### src/rtl/mealy_rit_pkg.sv
// Shared definitions for the delayed Mealy sequence recognizer.
package mealy_rit_pkg;

    localparam int N_DEF      = 4;
    localparam int K_DEF      = 3;
    localparam int CW_DEF     = 8;
    localparam int STAR_W_DEF = $clog2(K_DEF);

    // Classification of one clock edge as seen by the detector.
    typedef enum logic [1:0] {
        EV_HOLD    = 2'd0,
        EV_ADVANCE = 2'd1,
        EV_MATCH   = 2'd2
    } step_ev_t;

    // Width of the prefix-match state for a sequence of length k.
    function automatic int star_w(input int k);
        return (k < 2) ? 1 : $clog2(k);
    endfunction

    // Saturating increment of a w-bit counter held in the low bits of v.
    function automatic logic [31:0] sat_inc(input logic [31:0] v, input int unsigned w);
        logic [31:0] max_v;
        max_v = (w >= 32) ? 32'hFFFF_FFFF : ((32'd1 << w) - 32'd1);
        return (v == max_v) ? v : v + 32'd1;
    endfunction

endpackage

### src/rtl/mealy_seq_detector_rit_prefix_match.sv
// Combinational suffix/prefix matcher: finds the longest pattern prefix that
// ends at the incoming symbol, bounded by the current state plus one.
module prefix_match
    import mealy_rit_pkg::*;
#(
    parameter int N  = N_DEF,
    parameter int K  = K_DEF,
    parameter int SW = star_w(K),
    parameter int JW = $clog2(K + 1)
) (
    input  logic [(K-1)*N-1:0] i_hist,
    input  logic [N-1:0]       i_x,
    input  logic [K*N-1:0]     i_pattern,
    input  logic [SW-1:0]      i_star,
    output logic [JW-1:0]      o_j_next,
    output logic               o_match,
    output logic [SW-1:0]      o_j_fallback
);

    // w_win[0] is the incoming symbol, w_win[m] the symbol m accepts ago.
    logic [N-1:0] w_win [K];
    logic [K:1]   w_ok;

    // Build the window of the most recent K symbols, newest first.
    always_comb begin
        w_win[0] = i_x;
        for (int m = 1; m < K; m++) begin
            w_win[m] = i_hist[(m-1)*N +: N];
        end
    end

    // w_ok[j]: the last j symbols equal pattern symbols 0..j-1.
    always_comb begin
        w_ok = '0;
        for (int j = 1; j <= K; j++) begin
            w_ok[j] = 1'b1;
            for (int m = 0; m < j; m++) begin
                if (w_win[m] != i_pattern[(j-1-m)*N +: N]) begin
                    w_ok[j] = 1'b0;
                end
            end
        end
    end

    // Pick the largest admissible length; j <= star+1 keeps stale history out.
    always_comb begin
        o_j_next     = '0;
        o_j_fallback = '0;
        for (int j = 1; j <= K; j++) begin
            if (w_ok[j] && (j <= int'(i_star) + 1)) begin
                o_j_next = JW'(j);
            end
            if (w_ok[j] && (j < K)) begin
                o_j_fallback = SW'(j);
            end
        end
    end

    assign o_match = (int'(o_j_next) == K);

endmodule

### src/rtl/mealy_seq_detector_rit.sv
// Delayed Mealy sequence recognizer with overlap control, input qualifier
// and saturating match counter. Outputs come straight from registers.
//
//   r_star | meaning
//   -------+---------------------------------------------------------
//   0      | no pattern prefix matches the recent accepted symbols
//   1..K-1 | the last r_star accepted symbols equal pattern[0..r_star-1]
module mealy_seq_detector_rit
    import mealy_rit_pkg::*;
#(
    parameter int N  = N_DEF,
    parameter int K  = K_DEF,
    parameter int CW = CW_DEF
) (
    input  logic           clock,
    input  logic           reset,
    input  logic [N-1:0]   x,
    input  logic           x_valid,
    input  logic [K*N-1:0] pattern,
    input  logic           overlap,
    output logic           z,
    output logic [CW-1:0]  match_count
);

    localparam int SW = star_w(K);
    localparam int JW = $clog2(K + 1);
    localparam int HW = (K - 1) * N;

    logic [SW-1:0] r_star;
    logic [HW-1:0] r_hist;
    logic          r_z;
    logic [CW-1:0] r_cnt;

    logic [JW-1:0] w_j_next;
    logic          w_match;
    logic [SW-1:0] w_j_fb;
    step_ev_t      w_ev;
    logic [SW-1:0] w_star_nxt;
    logic [HW-1:0] w_hist_nxt;
    logic          w_z_nxt;
    logic [CW-1:0] w_cnt_nxt;

    prefix_match #(
        .N  (N),
        .K  (K),
        .SW (SW),
        .JW (JW)
    ) u_prefix_match (
        .i_hist       (r_hist),
        .i_x          (x),
        .i_pattern    (pattern),
        .i_star       (r_star),
        .o_j_next     (w_j_next),
        .o_match      (w_match),
        .o_j_fallback (w_j_fb)
    );

    // Classify this edge: idle, ordinary advance, or completed match.
    always_comb begin
        w_ev = EV_HOLD;
        if (x_valid) begin
            w_ev = w_match ? EV_MATCH : EV_ADVANCE;
        end
    end

    // Next-state and registered-output values for the edge class.
    always_comb begin
        w_star_nxt = r_star;
        w_hist_nxt = r_hist;
        w_z_nxt    = 1'b0;
        w_cnt_nxt  = r_cnt;
        case (w_ev)
            EV_ADVANCE: begin
                w_star_nxt = w_j_next[SW-1:0];
                w_hist_nxt = (r_hist << N) | HW'(x);
            end
            EV_MATCH: begin
                w_star_nxt = overlap ? w_j_fb : '0;
                w_hist_nxt = (r_hist << N) | HW'(x);
                w_z_nxt    = 1'b1;
                w_cnt_nxt  = CW'(sat_inc(32'(r_cnt), CW));
            end
            default: ;
        endcase
    end

    // State and output registers; history is left unreset since the
    // star+1 bound never lets stale entries influence a match.
    always_ff @(posedge clock) begin
        if (reset) begin
            r_star <= '0;
            r_z    <= 1'b0;
            r_cnt  <= '0;
        end else begin
            r_star <= w_star_nxt;
            r_hist <= w_hist_nxt;
            r_z    <= w_z_nxt;
            r_cnt  <= w_cnt_nxt;
        end
    end

    assign z           = r_z;
    assign match_count = r_cnt;

endmodule

### config.mk
export PLATFORM = asap7
export DESIGN_NAME = mealy_seq_detector_rit
export DESIGN_NICKNAME = d
export VERILOG_FILES = /design/src/rtl/mealy_rit_pkg.sv /design/src/rtl/mealy_seq_detector_rit_prefix_match.sv /design/src/rtl/mealy_seq_detector_rit.sv
export SDC_FILE = /design/constraint.sdc
export NUM_CORES = 1
export LEC_CHECK = 0
export ABC_AREA = 1
export BUFFER_PORTS_ARGS = -buffer_cell BUFx3_ASAP7_75t_R
export CAP_MARGIN = 20
export CORE_MARGIN = 1
export CORE_UTILIZATION = 35
export CORNER = WC
export CTS_CLUSTER_DIAMETER = 8
export DETAILED_ROUTE_END_ITERATION = 6
export GPL_TIMING_DRIVEN = 0
export PLACE_DENSITY = 0.6
export SLEW_MARGIN = 15
export SYNTH_ARGS = -nofsm -noshare
export SYNTH_HDL_FRONTEND = slang
export SYNTH_SLANG_ARGS = --single-unit
### constraint.sdc
# times in ps, capacitances in fF
create_clock -name clock -period 780 [get_ports clock]
set_clock_uncertainty 5 [all_clocks]
set_input_delay 78 -clock clock [delete_from_list [all_inputs] [get_ports clock]]
set_output_delay 78 -clock clock [all_outputs]
set_load 3 [all_outputs]
==> metrics.yaml, run 1 <==
status: "completed"
wl_per_cell_um: 1.49
grt_usage: 0.0511
cts_tree: "built"
seq_area_frac_synth: 0.188
drc: 0
coreArea_um2: 81.3
grt_overflow: 0
synth_common_cells: "NOR2x1 (37), NAND2x1 (26), INVx1 (22)"
worst_skew_pair.late_latency_ps: 71
register_area_um2: 5.54
synth_top_cell_by_area: "DFFHQNx1"
drive_above_1_share: 0.361
clock_sinks: 19
grt_pass1_wl_um: 808
wl_m2_um: 209
rsz0062_at_grt: "false"
dp_hpwl_um: 416
synthCells: 239
cp_slowest_cell: "DFFHQNx1"
hold_class: "input port to flip-flop"
ys_ff_latch: 19
arrival_ps: 451
fp.dieH_um: 11.2
power_w: 0.0000695
ys_warn_count: 1
start_kind: "flip-flop"
p_seq_frac: 0.374
finalCritPeriodShare: 0.520
cp_max_fo: 6
htreeDepth: 1
internal-power_w: 0.0000452
ys.flop_type: "DFFHQNx1"
grt_max_degree: 12
pwr-share-comb: 0.404
syn2layout_area_growth_pct: 13.9
fmax_ghz: 2.47
switching_share: 0.345
place_congestion: 0.530
synth_area_per_cell_um2: 0.123
worstPathCellList: "INVx1 -> NAND2x1 -> NAND3x1 -> INVx1 -> NAND2x1 -> NOR2x1 -> NAND3x1 -> OAI21x1 -> AOI21x1"
cts_hold_buffers: 0
setup_tns_ps: 0
wl_um: 491
slew-limit-headroom: 0.629
antenna_left: 0
io_pins: 29
hold-worst-slack_ps: 26.9
setup_slack_ps: 375
vias: 1831
yosysMostFrequentCell: "NOR2x1"
cap_violations: 0
hold_viol_final: 0
clkTransAtPathRegs_ps: 59
cp-end-kind: "flip-flop"
start_util: 0.362
worst_pin_slew_ps: 119
viasPerCell: 5.57
port_buffers: 20
power.density_nw_per_um2: 2070
antenna_cells: 0
cts_root_buf: "BUFx2"
final-setup-viol-count: 0
m3_length_um: 236
ir_drop_uv: 695
p_leak_nw: 376
drt_iter0_drc: 39
die_x_um: 11.2
yosysUniqueCellTypes: 30
clockBufferDepth: 2
switching_power_w: 0.0000239
path_class: "flip-flop to flip-flop"
rows: 33
cpPeakStageDelay_ps: 115
yosys-top-cells-area: "DFFHQNx1 (19%), XOR2x2 (11%), NOR2x1 (11%)"
mappedNetlistArea_um2: 29.4
min_period_ps: 405
synth.net_count: 259
post-cts-setup-buffers: 0
numCtsBuffers: 3
nFillCells: 474
synth_top_area_share: 0.188
slew_violations: 0
grt_pass1_vias: 1772
dr.pass1.iters: 2
preCtsSetupSlack_ps: 377
nets: 284
multi_input_comb_area_um2: 20.6
clockPowerShare: 0.222
cp.required_ps: 826
synthArstFlopShare: 0
dr_wl_m4_um: 29
die_area_um2: 125
cts_resized: 0
kinds of logic after synthesis:
| group | synth area share |
|---|---|
| compound gates | 0.167 |
| buf+inv | 0.112 |
| flops | 0.188 |
| simple gates | 0.390 |
| xor+xnor | 0.142 |
through the flow:
step | std cells | area (µm²) | util
after floorplan | 239 | 29.4 | -
after global placement | 325 | 33.1 | 0.407
after detailed placement | 325 | 33.1 | 0.407
after CTS | 329 | 33.5 | 0.412
after global routing | 329 | 33.5 | 0.412
final | 329 | 33.5 | 0.412
per-layer routing:
metal / part of all wire / global-route usage
M4: 0.059 / 0.0198
M6: 0 / 0
M2: 0.43 / 0.111
M3: 0.48 / 0.104
M7: 0 / 0
M5: 0.033 / 0.0135
state kept, by name (all words and copies together) (netlist names):
name and flops:
match_count 8, r_hist 8, r_star 2, z 1
final timing paths:
path / endpoint / startpoint / slack (ps) / cells past startpoint
setup / recovery: match_count[5] / r_hist[4] / 375 / 9
hold / removal: r_hist[0] / x[0] / 27 / 2
setup reg to reg: match_count[5] / r_hist[4] / 375 / 9
hold reg to reg: match_count[7] / match_count[7] / 91 / 1
worst max-delay path: cells and delay by family (launching register included):
family	cells	cell delay, ps
AOI/OAI and AO/OA	2	53
buffers and inverters	2	54
DFF	1	115
and+or+nand+nor	5	155
cell usage in the layout (no fill, tap or decap):
master	netlist	final
NOR2x2	5	5
NAND2x2	3	3
XOR2x2	21	21
OR3x1	1	1
XNOR2x2	4	4
AO21x1	9	9
OAI22x1	4	4
BUFx2	4	7
NAND3x1	14	14
INVx3	1	1
AND2x2	7	7
BUFx6f	3	3
NAND3x2	1	1
BUFx10	0	1
OAI21x1	15	15
OR2x2	1	1
NAND2x1	26	26
XNOR2x1	1	1
AOI22x1	2	2
INVx2	7	7
BUFx4f	2	2
DFFHQNx1	19	19
OR4x1	1	1
BUFx3	7	27
NOR3x2	2	2
INVx1	22	22
AND2x4	1	1
INVx8	2	2
AOI21x1	13	13
NOR3x1	4	4
NOR2x1	37	37
power by group through the flow:
| stage | sequential (W) | clock (W) | combinational, W |
|---|---|---|---|
| floorplan | 0.0000268 | 0 | 0.0000245 |
| global placement | 0.0000270 | 0 | 0.0000282 |
| detailed placement | 0.0000270 | 0 | 0.0000283 |
| CTS | 0.0000261 | 0.0000159 | 0.0000283 |
| global route | 0.0000262 | 0.0000165 | 0.0000295 |
| finish | 0.0000260 | 0.0000154 | 0.0000280 |
final cells by class:
| type | count | share of cell area |
|---|---|---|
| Inverter | 32 | 0.0517 |
| Multi-Input combinational cell | 172 | 0.614 |
| Tap cell | 66 | 0.0574 |
| Buffer | 16 | 0.0470 |
| Clock buffer | 4 | 0.0126 |
| Timing Repair Buffer | 20 | 0.0522 |
| Sequential cell | 19 | 0.165 |
(Power assumes the default switching activity.)
==> run 2: changes to the inputs <==
--- a/config.mk
+++ b/config.mk
@@ -5,7 +5,7 @@
 export SDC_FILE = /design/constraint.sdc
 export NUM_CORES = 1
 export LEC_CHECK = 0
-export ABC_AREA = 1
+export ABC_AREA = 0
 export BUFFER_PORTS_ARGS = -buffer_cell BUFx3_ASAP7_75t_R
 export CAP_MARGIN = 20
 export CORE_MARGIN = 1
@@ -14,7 +14,7 @@
 export CTS_CLUSTER_DIAMETER = 8
 export DETAILED_ROUTE_END_ITERATION = 6
 export GPL_TIMING_DRIVEN = 0
-export PLACE_DENSITY = 0.6
+export PLACE_DENSITY = 0.64
 export SLEW_MARGIN = 15
 export SYNTH_ARGS = -nofsm -noshare
 export SYNTH_HDL_FRONTEND = slang
==> constraint.sdc (replaced) <==
# times in ps, capacitances in fF
create_clock -name clock -period 359 [get_ports clock]
set_clock_uncertainty 5 [all_clocks]
set_input_delay 35.9 -clock clock [delete_from_list [all_inputs] [get_ports clock]]
set_output_delay 35.9 -clock clock [all_outputs]
set_load 3 [all_outputs]
==> run 2 against run 1 <==
  * The run now ends with setup timing unresolved
  * Synthesized area decreased by 42%
  * Register-to-register slack worse by 450 ps
  * Sequential power up 120%
  * Final cell count is 29% lower
  * Count of clock-buffer cells in the layout did not move
  * Via count fell by 31%
  * Sequential share of layout area rose by 7.4 points
  * Largest power group is now sequential cells
==> metrics.yaml, run 2 <==
mappedNetlistArea_um2: 17.0  # -42%
rr_startpoint: "r_hist[0]"
status: "complete, but fails checks"
dp_hpwl_um: 248  # -40%
port_buffers: 27  # +35%
cp-end-kind: "flip-flop"
rows: 25  # -24%
dr.pass1.iters: 2  # unchanged
rsz0062_at_grt: "true"
synth_xor_area_frac: 0.229  # +0.0868
grt_pass1_wl_um: 534  # -34%
fp.dieH_um: 8.97  # -20%
synth_comb_area_leader: "XOR/XNOR gates"
switching_share: 0.247  # -0.0980
antenna_left: 0  # unchanged
power.density_nw_per_um2: 5190  # +150%
p_seq_frac: 0.471  # +0.097
switching_power_w: 0.0000297  # +24%
viasPerCell: 5.44  # -2.2%
multi_input_comb_area_um2: 10.5  # -49%
min_period_ps: 433  # +27.1 ps
cap_violations: 0  # unchanged
yosys-top-cells-area: "DFFHQNx1 (33%), XNOR2x2 (12%), XOR2x2 (7.5%)"
synth.net_count: 149  # -42%
ys_warn_count: 1  # unchanged
wl_um: 326  # -34%
coreArea_um2: 46.7  # -43%
antenna_cells: 0  # unchanged
finalCritPeriodShare: 1.20  # +0.685
p_leak_nw: 303  # -19%
synth_area_per_cell_um2: 0.132  # +7.0%
synth_top_cell_by_area: "DFFHQNx1"
crit_end: "r_star[0]"
drive_above_1_share: 0.563  # +0.202
nets: 204  # -28%
path_class: "flip-flop to flip-flop"
numCtsBuffers: 3  # unchanged
htreeDepth: 1  # unchanged
violations: "setup timing"
cts_tree: "built"
synthCells: 129  # -46%
start_util: 0.364  # +0.00235
nFillCells: 250  # -47%
io_pins: 29  # unchanged
ff2ff_path_depth: 7  # -2
hold-worst-slack_ps: 7.80  # -19.1 ps
synth-simple-area-share: 0.205  # -0.185
synth_common_cells: "DFFHQNx1 (19), INVx1 (18), XNOR2x2 (13)"
grt_pass1_vias: 1322  # -25%
ir_drop_uv: 1430  # +110%
hold_viol_final: 0  # unchanged
cts_root_buf: "BUFx2"
fmax_ghz: 2.31  # -6.3%
synth_top_area_share: 0.326  # +0.138
ys.flop_type: "DFFHQNx1"
worst_skew_pair.late_latency_ps: 67  # -4 ps
grt_max_degree: 12  # unchanged
reg2reg_slack_ps: -74  # -448 ps
worst_pin_slew_ps: 107  # -12.1 ps
pwr-share-comb: 0.268  # -0.136
syn2layout_area_growth_pct: 36.5
seq_area_frac_synth: 0.326  # +0.138
ys_ff_latch: 19  # unchanged
place_congestion: 0.482  # -9.0%
synth_compound_area_frac: 0.172  # +0.00497
vias: 1268  # -31%
wl_per_cell_um: 1.40  # -6.2%
final-setup-viol-count: 10  # +10
clkTransAtPathRegs_ps: 54  # -5 ps
synthArstFlopShare: 0  # unchanged
grt_overflow: 0  # unchanged
drc: 0  # unchanged
die_area_um2: 80.4  # -36%
start_kind: "flip-flop"
drt_iter0_drc: 17  # -56%
preCtsSetupSlack_ps: -102  # -479 ps
setup_slack_ps: -73.6  # -448 ps
final_core_util: 0.497  # +0.0848
layout_common_cells: "BUFx3 (29), BUFx2 (24), DFFHQNx1 (19)"
rr_endpoint: "r_star[0]"
grt_usage: 0.0524  # +0.00132
slew-limit-headroom: 0.667  # +0.0377
cp_max_fo: 3  # -3
slew_violations: 0  # unchanged
die_x_um: 8.97  # -20%
synth_fa_ha_area_frac: 0  # unchanged
clockBufferDepth: 2  # unchanged
critPathLaunch: "r_hist[0]"
clockPowerShare: 0.260  # +0.038
clock_sinks: 19  # unchanged
yosysUniqueCellTypes: 27  # -10%
layout_commonest_cell: "BUFx3"
internal-power_w: 0.0000904  # +100%
register_area_um2: 5.54  # unchanged
hold_class: "input port to flip-flop"
cp.required_ps: 425  # -401 ps
arrival_ps: 498  # +47 ps
yosysMostFrequentCell: "DFFHQNx1"
==> run 2: changes by cell type after synthesis, moves of 9 or more <==
| cell | delta |
|---|---|
| NOR2x1 | -30 |
| NAND2x1 | -21 |
| NAND3x1 | -14 |
| OAI21x1 | -14 |
| XOR2x2 | -13 |
| XNOR2x2 | +9 |
==> run 2: cell families after synthesis <==
family	Yosys count
AND/OR/NAND/NOR	37
AO/OA/AOI/OAI	28
XOR/XNOR	24
buffers and inverters	21
flip-flops	19
==> run 2: per-layer routing <==
| layer | part of all wire | vias up | global-route usage | wire (µm) |
|---|---|---|---|---|
| M1 | - | 532 | - | - |
| M2 | 0.36 | 664 | 0.0991 | 116 |
| M3 | 0.51 | 58 | 0.114 | 167 |
| M4 | 0.092 | 14 | 0.0257 | 30 |
| M5 | 0.034 | 0 | 0.0148 | 11 |
| M6 | 0 | 0 | 0 | 0 |
| M7 | 0 | - | 0 | 0 |
==> run 2: power by group through the flow <==
stage | logic, W | clock network, W | registers [W]
global route | 0.0000337 | 0.0000332 | 0.0000571
CTS | 0.0000321 | 0.0000317 | 0.0000568
floorplan | 0.0000218 | 0 | 0.0000592
finish | 0.0000323 | 0.0000314 | 0.0000568
global placement | 0.0000284 | 0 | 0.0000595
detailed placement | 0.0000287 | 0 | 0.0000596
==> run 2: critical path, cell delays in order (launching register included) <==
cell and delay, ps:
DFFHQNx1 106, XNOR2x2 64, OR4x1 58, OR5x1 67, BUFx3 34, AND3x1 22
AO32x1 43, OA21x2 36
==> run 2: area by class of cell <==
cell class                      count  share of cell area
Buffer                              3              0.0157
Clock buffer                        4              0.0182
Inverter                           18              0.0339
Multi-Input combinational cell     89               0.452
Sequential cell                    19               0.239
Tap cell                           50              0.0629
Timing Repair Buffer               50               0.179
==> run 2: what timing repair did <==
item / 4_1_cts / 5_1_grt
endpoints found under the setup margin: 10 / 10
pin swaps: 16 / 9
gates resized for setup: 4 / 1
setup buffers: 13 / 3
hold buffers: 6 / 0
endpoints found under the hold margin: 10 / 0
gates cloned: 1 / 0
==> run 2: worst min-delay path by stage <==
| stage | startpoint | to | slack, ps | cells past startpoint |
|---|---|---|---|---|
| after floorplan | x[0] | r_hist[0] | 44 | 1 |
| after global placement | reset | match_count[6] | 52 | 2 |
| after detailed placement | reset | match_count[6] | 52 | 2 |
| after CTS | overlap | r_star[1] | 4 | 4 |
| after global routing | overlap | r_star[1] | 3 | 4 |
| final | overlap | r_star[1] | 8 | 4 |
==> run 2: through the flow <==
| step | TNS, ps | power, W | instance area [µm²] | std cells |
|---|---|---|---|---|
| finish | -620 | 0.000120 | 23.2 | 233 |
| floorplan | -655 | 0.0000810 | 17.1 | 129 |
| global placement | -804 | 0.0000880 | 20.9 | 206 |
| global route | -724 | 0.000124 | 23.2 | 233 |
| detailed placement | -839 | 0.0000882 | 20.9 | 206 |
| CTS | -620 | 0.000121 | 22.9 | 230 |
==> run 3: changes to the inputs <==
--- a/config.mk
+++ b/config.mk
@@ -14,8 +14,8 @@
 export CTS_CLUSTER_DIAMETER = 8
 export DETAILED_ROUTE_END_ITERATION = 6
 export GPL_TIMING_DRIVEN = 0
-export PLACE_DENSITY = 0.64
-export SLEW_MARGIN = 15
+export PLACE_DENSITY = 0.62
+export SLEW_MARGIN = 30
 export SYNTH_ARGS = -nofsm -noshare
 export SYNTH_HDL_FRONTEND = slang
 export SYNTH_SLANG_ARGS = --single-unit
==> constraint.sdc (replaced) <==
# times in ps, capacitances in fF
create_clock -name clock -period 490 [get_ports clock]
set_clock_uncertainty 5 [all_clocks]
set_input_delay 49 -clock clock [delete_from_list [all_inputs] [get_ports clock]]
set_output_delay 49 -clock clock [all_outputs]
set_load 3 [all_outputs]
==> run 3 against run 2 <==
  * Fmax decreased by 7.1%
  * Highest routed layer unchanged
  * Global-route usage decreased by 0.33 points
  * Combinational power decreased by 34%
  * The flow now finishes without violations
  * Register-to-register slack improved by 98 ps
  * Critical endpoint is now match_count[4]
  * Clock power decreased by 25%
  * Non-clock buffer count decreased by 22
  * Sequential share of layout area increased by 2.1 points
  * Power decreased by 28%
  * Flip-flop and latch count unchanged
  * Core utilization decreased by 4.0 points
==> metrics.yaml, run 3 (synthesized netlist as in run 2, its figures left out) <==
clockPowerShare: 0.270  # +0.010
preCtsSetupSlack_ps: 30.2  # +132 ps
place_congestion: 0.485  # +0.73%
min_period_ps: 466  # +33.2 ps
nFillCells: 248  # -0.80%
wl_um: 298  # -8.6%
rsz0062_at_grt: "false"
cp_max_fo: 10  # +7
status: "completed"
antenna_cells: 0  # unchanged
hold_viol_final: 0  # unchanged
ir_drop_uv: 949  # -34%
p_seq_frac: 0.485  # +0.014
clock_sinks: 19  # unchanged
grt_max_degree: 12  # unchanged
clockBufferDepth: 2  # unchanged
power_w: 0.0000867  # -28%
power.density_nw_per_um2: 4070  # -22%
setup_slack_ps: 24.2  # +97.8 ps
worst_skew_pair.late_latency_ps: 70  # +2 ps
cts_root_buf: "BUFx2"
cap_violations: 0  # unchanged
coreArea_um2: 46.7  # unchanged
start_util: 0.364  # unchanged
cts_resized: 0  # -4
final-setup-viol-count: 0  # -10
fin_area_um2: 21.3  # -8.1%
slew-limit-headroom: 0.672  # +0.00573
layout_common_cells: "BUFx3 (27), DFFHQNx1 (19), INVx1 (18)"
wl_per_cell_um: 1.41  # +0.94%
dr.pass1.iters: 2  # unchanged
layout_commonest_cell: "BUFx3"
cp.required_ps: 541  # +116 ps
die_area_um2: 80.4  # unchanged
internal-power_w: 0.0000648  # -28%
htreeDepth: 1  # unchanged
worst_pin_slew_ps: 105  # -1.84 ps
numCtsBuffers: 3  # unchanged
switching_power_w: 0.0000216  # -27%
grt_pass1_vias: 1153  # -13%
io_pins: 29  # unchanged
p_leak_nw: 267  # -12%
antenna_left: 0  # unchanged
cts_tree: "built"
register_area_um2: 5.54  # unchanged
slew_violations: 0  # unchanged
fp.dieH_um: 8.97  # unchanged
drt_iter0_drc: 19  # +2
grt_pass1_wl_um: 492  # -7.9%
multi_input_comb_area_um2: 10.3  # -1.7%
hold-worst-slack_ps: 3.87  # -3.93 ps
cp-end-kind: "flip-flop"
clkTransAtPathRegs_ps: 56  # +2 ps
die_x_um: 8.97  # unchanged
syn2layout_area_growth_pct: 25.4
setup_tns_ps: 0  # +620 ps
placed_area_um2: 20.8  # -0.28%
hold_class: "input port to flip-flop"
nets: 182  # -11%
rows: 25  # unchanged
start_kind: "flip-flop"
vias: 1208  # -4.7%
viasPerCell: 5.73  # +5.2%
pwr-share-comb: 0.244  # -0.024
grt_overflow: 0  # unchanged
finalCritPeriodShare: 0.951  # -0.254
port_buffers: 27  # unchanged
path_class: "flip-flop to flip-flop"
drc: 0  # unchanged
dp_hpwl_um: 243  # -1.9%
switching_share: 0.250  # +0.00310
drive_above_1_share: 0.484  # -0.0784
grt_usage: 0.0491  # -0.00332
fmax_ghz: 2.15  # -7.1%
arrival_ps: 517  # +18 ps
[run 3: changes by cell type in the layout (fill, tap and decap cells not counted)]
cell / before / now
BUFx3: 29 / 27
NAND2x2: 3 / 0
BUFx6f: 3 / 2
NAND2x1: 2 / 5
BUFx2: 24 / 5
[run 3: metrics by stage]
step | std cells | util
floorplan | 129 | -
global placement | 206 | 0.446
detailed placement | 206 | 0.446
CTS | 211 | 0.457
global route | 211 | 0.457
finish | 211 | 0.457
[run 3: final cells by class]
class / count / share of cell area
timing repair buffer: 28 / 0.114
sequential: 19 / 0.260
clock buffer: 4 / 0.0198
tap: 50 / 0.0684
buffer: 3 / 0.0171
inverter: 18 / 0.0369
multi-input combinational: 89 / 0.484
[run 3: final timing paths]
kind                                startpoint              to  slack (ps)  cells past startpoint
worst min register to register       r_hist[3]       r_hist[7]          92                      1
worst max register to register  match_count[0]  match_count[4]          24                      7
worst max-delay path            match_count[0]  match_count[4]          24                      7
worst min-delay path                      x[1]       r_hist[1]           4                      2
[run 3: power groups by stage]
stage          combinational, W  sequential (W)  clock [W]
2_1_floorplan         0.0000160       0.0000434          0
3_3_place_gp          0.0000209       0.0000436          0
3_5_place_dp          0.0000210       0.0000436          0
4_1_cts               0.0000212       0.0000421  0.0000238
5_1_grt               0.0000220       0.0000424  0.0000246
6_report              0.0000212       0.0000421  0.0000234
[run 3: critical path, stage by stage (launching register included)]
cell      delay [ps]
DFFHQNx1         115
OR4x1             71
OR2x2             47
OR3x1             53
OA211x2           57
BUFx6f            37
NAND2x1           22
AND3x2            43
[run 3: routing by layer]
layer,vias to the layer above,part of all wire,global-route usage,wire length (µm)
M5,0,0.060,0.0264,18
M3,56,0.47,0.0908,141
M6,0,0,0,0
M1,486,-,-,-
M2,644,0.39,0.103,117
M7,-,0,0,0
M4,22,0.070,0.0215,21
[run 3: what timing repair did]
action                                 CTS  global route
setup endpoints to repair                0             0
hold buffers                             1             0
endpoints found under the hold margin    2             0
setup buffers                            0             0
